**src/rtl/seq_divider.sv**
```systemverilog
// ---------------------------------------------------------------------------
// seq_divider
//
// Iterative restoring divider for the arithmetic unit's divide path. An
// operand pair is accepted on a one-cycle start pulse. The divider then
// resolves one quotient bit per clock, MSB first, using a single WIDTH+1-bit
// trial subtractor. Results are presented together with a one-cycle done
// strobe, and they are held until the next accepted start.
//
// Parameters
//   WIDTH        operand / quotient / remainder width in bits (>= 2)
//
// Ports
//   clk          rising-edge clock
//   rst          synchronous, active-high reset (aborts any operation)
//   start        request, accepted only in IDLE or DONE
//   dividend     dividend, sampled on an accepted start
//   divisor      divisor, sampled on an accepted start
//   busy         high while iterating (state RUN)
//   done         one-cycle strobe, results valid from this cycle
//   quotient     quotient, held until the next result or reset
//   remainder    remainder, held until the next result or reset
//   div_by_zero  the held result came from a zero divisor
//
// Build option
//   DIV_SIGNED_EN  when defined, operands are two's complement. Magnitudes
//                  run through the unchanged unsigned core, and signs are
//                  restored on entry to DONE (truncation toward zero). When
//                  undefined, no sign logic is built.
//
// Latency is WIDTH+1 cycles from the start edge to done. A zero divisor is
// not short-circuited: it takes the full latency.
// ---------------------------------------------------------------------------
module seq_divider #(
    parameter int WIDTH = 8
) (
    input  logic             clk,
    input  logic             rst,
    input  logic             start,
    input  logic [WIDTH-1:0] dividend,
    input  logic [WIDTH-1:0] divisor,
    output logic             busy,
    output logic             done,
    output logic [WIDTH-1:0] quotient,
    output logic [WIDTH-1:0] remainder,
    output logic             div_by_zero
);

    localparam int CNT_W = (WIDTH > 2) ? $clog2(WIDTH) : 1;

    typedef enum logic [1:0] {
        IDLE = 2'd0,
        RUN  = 2'd1,
        DONE = 2'd2
    } state_t;

    state_t             state;

    // The partial remainder is always below the divisor after a step, or it
    // equals the dividend prefix when the divisor is zero. Either way it
    // fits in WIDTH bits. Only the shifted value needs the extra bit.
    logic [WIDTH-1:0]   partial;

    // Shared shift register. Dividend bits leave at the top while quotient
    // bits enter at the bottom. After WIDTH steps it holds the quotient.
    logic [WIDTH-1:0]   dq;

    logic [WIDTH-1:0]   divisor_r;
    logic [CNT_W-1:0]   count;

    logic [WIDTH:0]     shifted;
    logic [WIDTH:0]     trial;
    logic               qbit;
    logic [WIDTH-1:0]   next_partial;
    logic [WIDTH-1:0]   next_dq;
    logic [WIDTH-1:0]   final_q;
    logic [WIDTH-1:0]   final_r;

    logic [WIDTH-1:0]   load_dividend;
    logic [WIDTH-1:0]   load_divisor;

`ifdef DIV_SIGNED_EN
    logic               neg_q;
    logic               neg_r;
`endif

    // Operand conditioning at accept time. In the signed build the core only
    // ever sees magnitudes. The most-negative value maps onto itself, and
    // read as unsigned that is exactly its magnitude, so no extra bit is
    // needed.
    always_comb begin
        load_dividend = dividend;
        load_divisor  = divisor;
`ifdef DIV_SIGNED_EN
        if (dividend[WIDTH-1]) begin
            load_dividend = -dividend;
        end
        if (divisor[WIDTH-1]) begin
            load_divisor = -divisor;
        end
`endif
    end

    // One restoring step. Shift the next dividend bit into the partial
    // remainder and try to subtract the divisor. A clear borrow (MSB of the
    // trial) means the subtraction fits: keep it and emit a 1. Otherwise
    // restore the shifted value and emit a 0. The final_* values are what
    // gets published when this step is the last one.
    always_comb begin
        shifted      = {partial, dq[WIDTH-1]};
        trial        = shifted - {1'b0, divisor_r};
        qbit         = ~trial[WIDTH];
        next_partial = qbit ? trial[WIDTH-1:0] : shifted[WIDTH-1:0];
        next_dq      = {dq[WIDTH-2:0], qbit};
        final_q      = next_dq;
        final_r      = next_partial;
`ifdef DIV_SIGNED_EN
        // With a zero divisor the magnitude core yields all ones and the
        // magnitude of the dividend. The quotient keeps all ones whatever
        // the signs are. Re-signing the remainder recovers the original
        // dividend.
        if (divisor_r == '0) begin
            final_q = '1;
        end else if (neg_q) begin
            final_q = -next_dq;
        end
        if (neg_r) begin
            final_r = -next_partial;
        end
`endif
    end

    // Control FSM with registered outputs.
    // In IDLE and DONE a start latches the operands and begins WIDTH
    // iterations. The counter is loaded with WIDTH-1 and the step taken at
    // count 0 is the last one. busy and done are registered here next to
    // the state, so they are never high together. The published results
    // only change on entry to DONE or on reset.
    always_ff @(posedge clk) begin
        if (rst) begin
            state       <= IDLE;
            busy        <= 1'b0;
            done        <= 1'b0;
            quotient    <= '0;
            remainder   <= '0;
            div_by_zero <= 1'b0;
            partial     <= '0;
            dq          <= '0;
            divisor_r   <= '0;
            count       <= '0;
`ifdef DIV_SIGNED_EN
            neg_q       <= 1'b0;
            neg_r       <= 1'b0;
`endif
        end else begin
            case (state)
                IDLE, DONE: begin
                    done <= 1'b0;
                    if (start) begin
                        partial   <= '0;
                        dq        <= load_dividend;
                        divisor_r <= load_divisor;
                        count     <= CNT_W'(WIDTH - 1);
`ifdef DIV_SIGNED_EN
                        neg_q     <= dividend[WIDTH-1] ^ divisor[WIDTH-1];
                        neg_r     <= dividend[WIDTH-1];
`endif
                        busy      <= 1'b1;
                        state     <= RUN;
                    end else begin
                        busy      <= 1'b0;
                        state     <= IDLE;
                    end
                end
                RUN: begin
                    partial <= next_partial;
                    dq      <= next_dq;
                    count   <= count - 1'b1;
                    if (count == '0) begin
                        quotient    <= final_q;
                        remainder   <= final_r;
                        div_by_zero <= (divisor_r == '0);
                        busy        <= 1'b0;
                        done        <= 1'b1;
                        state       <= DONE;
                    end
                end
                default: begin
                    busy  <= 1'b0;
                    done  <= 1'b0;
                    state <= IDLE;
                end
            endcase
        end
    end

endmodule

```
**config.mk**
```make
export PLATFORM = asap7
export DESIGN_NAME = seq_divider
export DESIGN_NICKNAME = d
export VERILOG_FILES = /design/src/rtl/seq_divider.sv
export SDC_FILE = /design/constraint.sdc
export NUM_CORES = 1
export LEC_CHECK = 0
export ABC_AREA = 0
export BUFFER_PORTS_ARGS = -buffer_cell BUFx2_ASAP7_75t_R
export CAP_MARGIN = 20
export CORE_MARGIN = 2
export CORE_UTILIZATION = 43
export CORNER = TC
export CTS_CLUSTER_DIAMETER = 10
export DETAILED_ROUTE_END_ITERATION = 6
export PLACE_DENSITY = 0.61
export SYNTH_ARGS = -nofsm -noshare
export SYNTH_HDL_FRONTEND = slang
export SYNTH_SLANG_ARGS = --single-unit
export TNS_END_PERCENT = 10
```
**constraint.sdc**
```tcl
# times in ps, capacitances in fF
create_clock -name clk -period 480 [get_ports clk]
set_input_delay 24 -clock clk [delete_from_list [all_inputs] [get_ports clk]]
set_output_delay 24 -clock clk [all_outputs]
set_load 2 [all_outputs]
```
-- Word level (Yosys, flattened, before mapping)
Index checks and enable logic that the tools add are counted.
- equality and inequality tests: 4
- bitwise logic cells: 2
- reduce and logical (&&, ||, !) cells: 9
- $add $sub $neg: 2
- muxes and demuxes: 13
- operators by type and width (cell ; count):
    one-hot mux 8 bit (2 select lines) ; 2
    two-way mux 8 bit ; 3
    subtractor 9 x 8 -> 9 bit ; 1
    zero test 8 bit ; 1
    one-hot mux 3 bit (2 select lines) ; 1
    AND reduction 2 bit ; 3
    != test 2 bit (second input constant) ; 2
    one-hot mux 2 bit (2 select lines) ; 1
    OR reduction 2 bit ; 2
    zero test 3 bit ; 1
    two-way mux 1 bit ; 3
    two-way mux 3 bit ; 1
    subtractor 3 x 1 -> 3 bit (second input constant) ; 1
    equality test 2 x 1 -> 1 bit (second input constant) ; 1
    equality test 2 bit (second input constant) ; 1
    zero test 2 bit ; 1
    two-way mux 2 bit ; 1
    inverter 1 bit ; 2
    one-hot mux 1 bit (2 select lines) ; 1
    nonzero test 2 bit ; 1
- input bits: 19
- register bits after elaboration: 48

-- Logic depth before layout (Yosys ltp)
Gate-level depths: netlist (run 1).
- depth after elaboration: 4
- gate-level depth with buffers: 10

-- Worst setup path after synthesis (run 1)
No wires, ideal clock.
- path kind: flip-flop to flip-flop
- start: register divisor_r[0]
- end: register partial[0]
- data arrival time: 334.9 ps
- clock period less this slack: 355.3 ps
- setup time: 20.4 ps
- stages on the path, launching flop included: 11
- data required time: 459.6 ps
- slack: 124.7 ps
- path through: DFFHQNx1 INVx1 AND2x2 FAx1 MAJx2 OA21x2 OA31x2 XNOR2x1 BUFx6f OAI21x1 AO32x2
- word-level cells in the longest chain between the ends: 3
- RTL lines (item ; line ; text):
    from (decl) ; 68 ; logic [WIDTH-1:0] divisor_r;
    from (signal assigned) ; 162 ; divisor_r <= load_divisor;
    subtractor 9 x 8 -> 9 bit ; 111 ; trial = shifted - {1'b0, divisor_r};
    two-way mux 8 bit ; 113 ; next_partial = qbit ? trial[WIDTH-1:0] : shifted[WIDTH-1:0];
    one-hot mux 8 bit (2 select lines) ; 156 ; case (state)
    to (signal assigned) ; 176 ; partial <= next_partial;
    to (decl) ; 62 ; logic [WIDTH-1:0] partial;
No other way between the ends.
A chain may end at the register's enable or synchronous reset.

-- Worst setup path after layout (run 1)
- start: register divisor_r[0]
- end: register remainder[4]
- word-level cells in the longest chain between the ends: 2
- RTL lines (item ; line ; text):
    subtractor 9 x 8 -> 9 bit ; 111 ;
    two-way mux 8 bit ; 113 ;
    to (signal assigned) ; 181 ; remainder <= final_r;
    to (decl) ; 45 ; output logic [WIDTH-1:0] remainder,
No other way between the ends.

==> reports/metrics.cfg, run 1 <==
[run_status]
status = finished clean

[worst_setup_path]
worstRegToRegCells = 9
path_class = flip-flop to flip-flop
crit_cells = 9
cp_max_fo = 18
critPathLaunchType = flip-flop
crit_arrival_ps = 449
r2r-end = remainder[4]
crit_buf_inv = 1
path_cells = INVx1 -> AND2x2 -> FAx1 -> MAJx2 -> OA21x2 -> OA31x2 -> XNOR2x1 -> OR2x2 -> AO32x1
slowest_delay_ps = 75
setup.worst_path.start = divisor_r[0]
crit_family = compound AO/OA/AOI/OAI gates
cp-endpoint = remainder[4]
rrSetupSlack_ps = 75
r2r-start = divisor_r[0]
crit_required_ps = 523
cp_slowest_cell = XNOR2x1
cp-end-kind = flip-flop

[power_and_ir_drop]
p_leak_nw = 32.5
peakVddDrop_mv = 1.34
powerDensity_nw_per_um2 = 7220

[worst_hold_path]
min_path_type = primary input to flip-flop

[synthesis]
synth_area_leader_cell = DFFHQNx1
synthTopCellsByArea = DFFHQNx1 40%, AO32x1 6.4%, OA211x2 5.7%
syn_area_per_cell_um2 = 0.133
synthFlopType = DFFHQNx1
synth_commonest_cells = 47 x DFFHQNx1, 42 x INVx1, 19 x AO32x1
synth.most_common_cell = DFFHQNx1
synth_top_cell_area_share = 0.396
async_reset_ff_frac = 0
syn_inst = 260
synthDistinctLibCells = 33
ys_seq_area_frac = 0.396
syn-num-nets = 280
yosys_register_bits = 47
synth_area_um2 = 34.6
yosys_warnings = 1

[sta]
max_slew_margin = 0.504
tns_ps = 0
setup_viol = 0
rsz0062_at_grt = false
post-route-min-period_ps = 405
tightest_slew_ps = 159
hold_viol_final = 0
maxSlewViolCount = 0
setup_slack_ps = 74.6
fin_crit_sh = 0.845
max_freq_ghz = 2.47
whs_ps = 3.05
finalClockSkew_ps = 6.60

[clocking]
insertion_delay_ps = 58
clockBufferDepth = 2
cts_tree = done
clock-sinks = 47
path_clk_slew_ps = 45
post-cts-setup-buffers = 0
numCtsBuffers = 5
cts_root_buf = BUFx2
cts_max_level = 2

[place]
place_ws_ps = 82.4
dp_hpwl_um = 525
numPortBuffers = 37
gp_congestion = 0.545

[routing]
wl_m4_um = 51
wl_m3_um = 319
wl_per_cell_um = 1.90
num_vias = 2407
firstDrtPassIters = 4
ant_nets = 0
finalWirelength_um = 694
drtIter0Drc = 56
wl_m2_um = 292
remaining_drc_errors = 0
viasPerCell = 6.58

[floorplanning]
rows = 32
core_um2 = 77.0
die_area_um2 = 168
start_util = 0.449
die_h_um = 13.0
fp.dieW_um = 13.0
io_pins = 38

[global_routing]
grt-ovfl-total = 0
track_usage = 0.0514
first_global_vias = 2214
grt_pass1_wl_um = 1120
grt_start_max_net_pins = 20

[layout]
layout.nets = 321
antenna_cells = 0
drive_above_1_share = 0.394
fill_cells = 454
syn2layout_area_growth_pct = 14.3

[flow_run]
cap_violations = 0

==> tightest hold or removal path: stages <==
cell      delay, ps
BUFx2            13
BUFx2            28
AOI211x1         14
==> where the power goes <==
part / internal (W) / switching [W]
clock network: 0.0000178 / 0.0000384
logic: 0.0000455 / 0.0000460
registers: 0.000128 / 0.00000957
total: 0.000191 / 0.0000939
==> logic make-up (layout without fill, tap and decap cells) <==
| group | Yosys count | after routing | share of synthesized area |
|---|---|---|---|
| XOR/XNOR | 10 | 10 | 0.0477 |
| flip-flops | 47 | 47 | 0.396 |
| AND/OR/NAND/NOR | 63 | 63 | 0.166 |
| adder cells (fa/ha/maj) | 6 | 6 | 0.0249 |
| buffers and inverters | 55 | 97 | 0.0827 |
| AO/OA/AOI/OAI | 79 | 79 | 0.283 |
==> metrics by stage <==
| stage | total power (W) | cells | util | cell area (um2) |
|---|---|---|---|---|
| floorplan | 0.000223 | 260 | - | 34.6 |
| global placement | 0.000233 | 350 | 0.497 | 38.3 |
| detailed placement | 0.000233 | 350 | 0.497 | 38.3 |
| CTS | 0.000286 | 364 | 0.511 | 39.4 |
| global route | 0.000295 | 366 | 0.513 | 39.5 |
| finish | 0.000285 | 366 | 0.513 | 39.5 |
==> cell usage in the layout, fill, tap and decap left out, drive strengths merged, types with 8 or more instances in the layout <==
cell type,netlist,final
OR2,12,12
DFFHQN,47,47
OA21,9,9
BUF,12,53
XNOR2,8,8
AO21,11,11
NOR2,11,11
OA211,17,17
NAND2,18,18
AO32,21,21
INV,43,44
==> repair_timing <==
action,CTS,global route
hold endpoints to repair,11,2
hold buffers,6,2
resized for setup,0,0
==> state kept, by name, indices dropped and copies added, names as in the netlist <==
signal       count
divisor_r        8
partial          8
remainder        8
dq               8
state            2
count            3
div_by_zero      1
done             1
quotient         8
==> how the worst min path moves through the flow <==
stage	end	from	depth (start not counted)
2_1_floorplan	divisor_r[3]	divisor[3]	1
3_3_place_gp	quotient[0]	quotient[0]	1
3_5_place_dp	quotient[4]	quotient[4]	1
4_1_cts	dq[7]	dividend[7]	3
5_1_grt	dq[2]	rst	3
6_report	dq[1]	rst	3
==> area by class of cell <==
cell class | count | area (um2) | area share
clock buffer | 7 | 0.554 | 0.0140
inverter | 43 | 1.90 | 0.0480
multi-input combinational | 158 | 18.0 | 0.456
sequential | 47 | 13.7 | 0.347
clock inverter | 1 | 0.102 | 0.00258
timing repair buffer | 46 | 3.37 | 0.0853
tap | 64 | 1.87 | 0.0472
==> per-layer routing <==
metal  track usage  up-vias  part of all wire
M1               -      979                 -
M2           0.119     1284              0.42
M3          0.0971      113              0.46
M4          0.0181       31             0.073
M5          0.0171        0             0.045
M6               0        0                 0
M7               0        -                 0
(Power assumes the default switching activity.)
==> run 2, diff against run 1 <==
--- a/config.mk
+++ b/config.mk
@@ -5,7 +5,7 @@
 export SDC_FILE = /design/constraint.sdc
 export NUM_CORES = 1
 export LEC_CHECK = 0
-export ABC_AREA = 0
+export ABC_AREA = 1
 export BUFFER_PORTS_ARGS = -buffer_cell BUFx2_ASAP7_75t_R
 export CAP_MARGIN = 20
 export CORE_MARGIN = 2
@@ -13,7 +13,7 @@
 export CORNER = TC
 export CTS_CLUSTER_DIAMETER = 10
 export DETAILED_ROUTE_END_ITERATION = 6
-export PLACE_DENSITY = 0.61
+export PLACE_DENSITY = 0.63
 export SYNTH_ARGS = -nofsm -noshare
 export SYNTH_HDL_FRONTEND = slang
 export SYNTH_SLANG_ARGS = --single-unit
==> constraint.sdc (replaced) <==
# times in ps, capacitances in fF
create_clock -name clk -period 370 [get_ports clk]
set_input_delay 18.5 -clock clk [delete_from_list [all_inputs] [get_ports clk]]
set_output_delay 18.5 -clock clk [all_outputs]
set_load 2 [all_outputs]
==> run 2 against run 1 <==
Effect of this change: synthesized area up 15%; die area up 10%; sequential share of layout area down 4.9 points; sequential power up 40%; fmax up 20%; flip-flop and latch count unchanged; largest cell class unchanged.
==> reports/metrics.cfg, run 2 <==
[run_status]
status = finished clean

[worst_setup_path]
path_class = flip-flop to flip-flop
cp-end-kind = flip-flop
slowest_delay_ps = 74
crit_top_cell = AOI21x1
cp_slowest_cell = DFFHQNx1
critPathLaunchType = flip-flop
crit_arrival_ps = 386
cp_max_fo = 8
path_cells = INVx1 -> FAx1 -> OAI21x1 -> AOI21x1 -> NAND2x1 -> AOI21x1 -> NOR2x2 -> INVx2 -> AO22x2
crit_required_ps = 417

[sta]
fin_crit_sh = 0.917
tns_ps = 0
tightest_slew_ps = 101
hold_viol_final = 0
maxSlewViolCount = 0
setup_viol = 0
max_slew_margin = 0.683
max_freq_ghz = 2.95
finalClockSkew_ps = 6.03
rsz0062_at_grt = false
post-route-min-period_ps = 339

[clocking]
cts_max_level = 2
post-cts-setup-buffers = 0
numCtsBuffers = 5
path_clk_slew_ps = 44
cts_resized = 0
insertion_delay_ps = 58
clock-sinks = 47
postCtsHoldBufs = 24
cts_root_buf = BUFx2
cts_tree = done
clockBufferDepth = 2

[floorplanning]
io_pins = 38
die_h_um = 13.6
die_area_um2 = 185
rows = 34
start_util = 0.455
fp.dieW_um = 13.6
core_um2 = 87.2

[layout]
fill_cells = 493
final_common_cell = BUFx2
post-route-cell-area_um2 = 45.9
syn2layout_area_growth_pct = 15.8
final_cell_mix = 66 x BUFx2, 58 x INVx1, 47 x DFFHQNx1
drive_above_1_share = 0.318
antenna_cells = 0
layout.nets = 404

[synthesis]
async_reset_ff_frac = 0
syn_area_per_cell_um2 = 0.122
synth.most_common_cell = INVx1
synthDistinctLibCells = 30
syn_inst = 324
synth_commonest_cells = 58 x INVx1, 47 x DFFHQNx1, 31 x OAI21x1
syn-num-nets = 344
synthFlopType = DFFHQNx1
yosys_warnings = 1
ys_seq_area_frac = 0.346
synthTopCellsByArea = DFFHQNx1 35%, OAI21x1 9.1%, INVx1 6.4%
synth_area_leader_cell = DFFHQNx1
synth_area_um2 = 39.7
yosys_register_bits = 47
synth_top_cell_area_share = 0.346

[routing]
ant_nets = 0
finalWirelength_um = 789
wl_per_cell_um = 1.75
remaining_drc_errors = 0
drtIter0Drc = 63
viasPerCell = 6.20
firstDrtPassIters = 2
num_vias = 2803

[power_and_ir_drop]
powerDensity_nw_per_um2 = 11100
peakVddDrop_mv = 2.79
p_leak_nw = 38.6

[flow_run]
cap_violations = 0

[place]
gp_congestion = 0.562
placed_area_um2 = 43.6
numPortBuffers = 37
dp_hpwl_um = 632

[global_routing]
grt_start_max_net_pins = 15
first_global_vias = 2704
grt_pass1_wl_um = 1300
grtUsagem4 = 0.0220
grt_busiest_layer = M2
grt_use_m2 = 0.117
track_usage = 0.0539
grt-ovfl-total = 0
m3_usage = 0.110

[worst_hold_path]
min_path_type = primary input to flip-flop

[run 2: changes by cell type in the layout (fill, tap and decap cells not counted), moves of 8 or more]
cell and delta:
AO21x1 +13, AOI21x1 +20, AO32x1 -13, INVx1 +16, OA211x2 -12, BUFx2 +15, OR2x2 -12, OAI21x1 +28
NAND2x1 +10, OA21x2 +8, NOR2x1 +11
[run 2: cells by family (layout without fill, tap and decap cells)]
logic type | after synthesis | count (layout) | share of synthesized area
XOR/XNOR | 13 | 13 | 0.0529
flip-flops | 47 | 47 | 0.346
buffers and inverters | 73 | 133 | 0.0971
AND/OR/NAND/NOR | 74 | 74 | 0.176
adder cells (fa/ha/maj) | 1 | 1 | 0.00515
AO/OA/AOI/OAI | 116 | 116 | 0.324
[run 2: per-layer routing]
metal | wire length, um | part of all wire | vias up
M1 | - | - | 1175
M2 | 331 | 0.42 | 1499
M3 | 385 | 0.49 | 108
M4 | 50 | 0.063 | 21
M5 | 21 | 0.027 | 0
M6 | 0 | 0 | 0
M7 | 0 | 0 | -
[run 2: cell type report]
type	instances	area (um2)	share of cell area
multi-input combinational	204	22.1	0.481
sequential	47	13.7	0.298
timing repair buffer	66	4.88	0.106
inverter	60	2.65	0.0578
tap	68	1.98	0.0432
clock buffer	6	0.481	0.0105
clock inverter	1	0.117	0.00254
[run 2: metrics by stage]
step           hold WS (ps)  utilization  cells  total power [W]  setup slack, ps
2_1_floorplan          26.7            -    324         0.000415             43.5
3_3_place_gp           44.7        0.499    421         0.000443             41.6
3_5_place_dp           44.9        0.499    421         0.000443             34.4
4_1_cts                2.03        0.526    452         0.000512             30.3
5_1_grt               0.206        0.526    452         0.000530             13.2
6_report               1.23        0.526    452         0.000510             30.8
[run 2: power by group]
group | switching, W | internal, W
clock | 0.0000503 | 0.0000208
sequential | 0.0000182 | 0.000175
combinational | 0.000145 | 0.000100
total | 0.000214 | 0.000296
[run 2: path summary, 6_finish.rpt]
check,from,cells past startpoint,slack (ps),endpoint
worst max-delay path,divisor_r[1],9,31,quotient[0]
worst min-delay path,rst,3,1,count[2]
worst max register to register,divisor_r[1],9,31,quotient[0]
worst min register to register,quotient[2],1,51,quotient[2]
[run 2: critical path: cells and delay by family, from the launching register on]
family	cells	cell delay (ps)
flops	1	74
simple gates	2	59
buf+inv	2	45
compound gates	4	101
fa+ha+maj	1	46
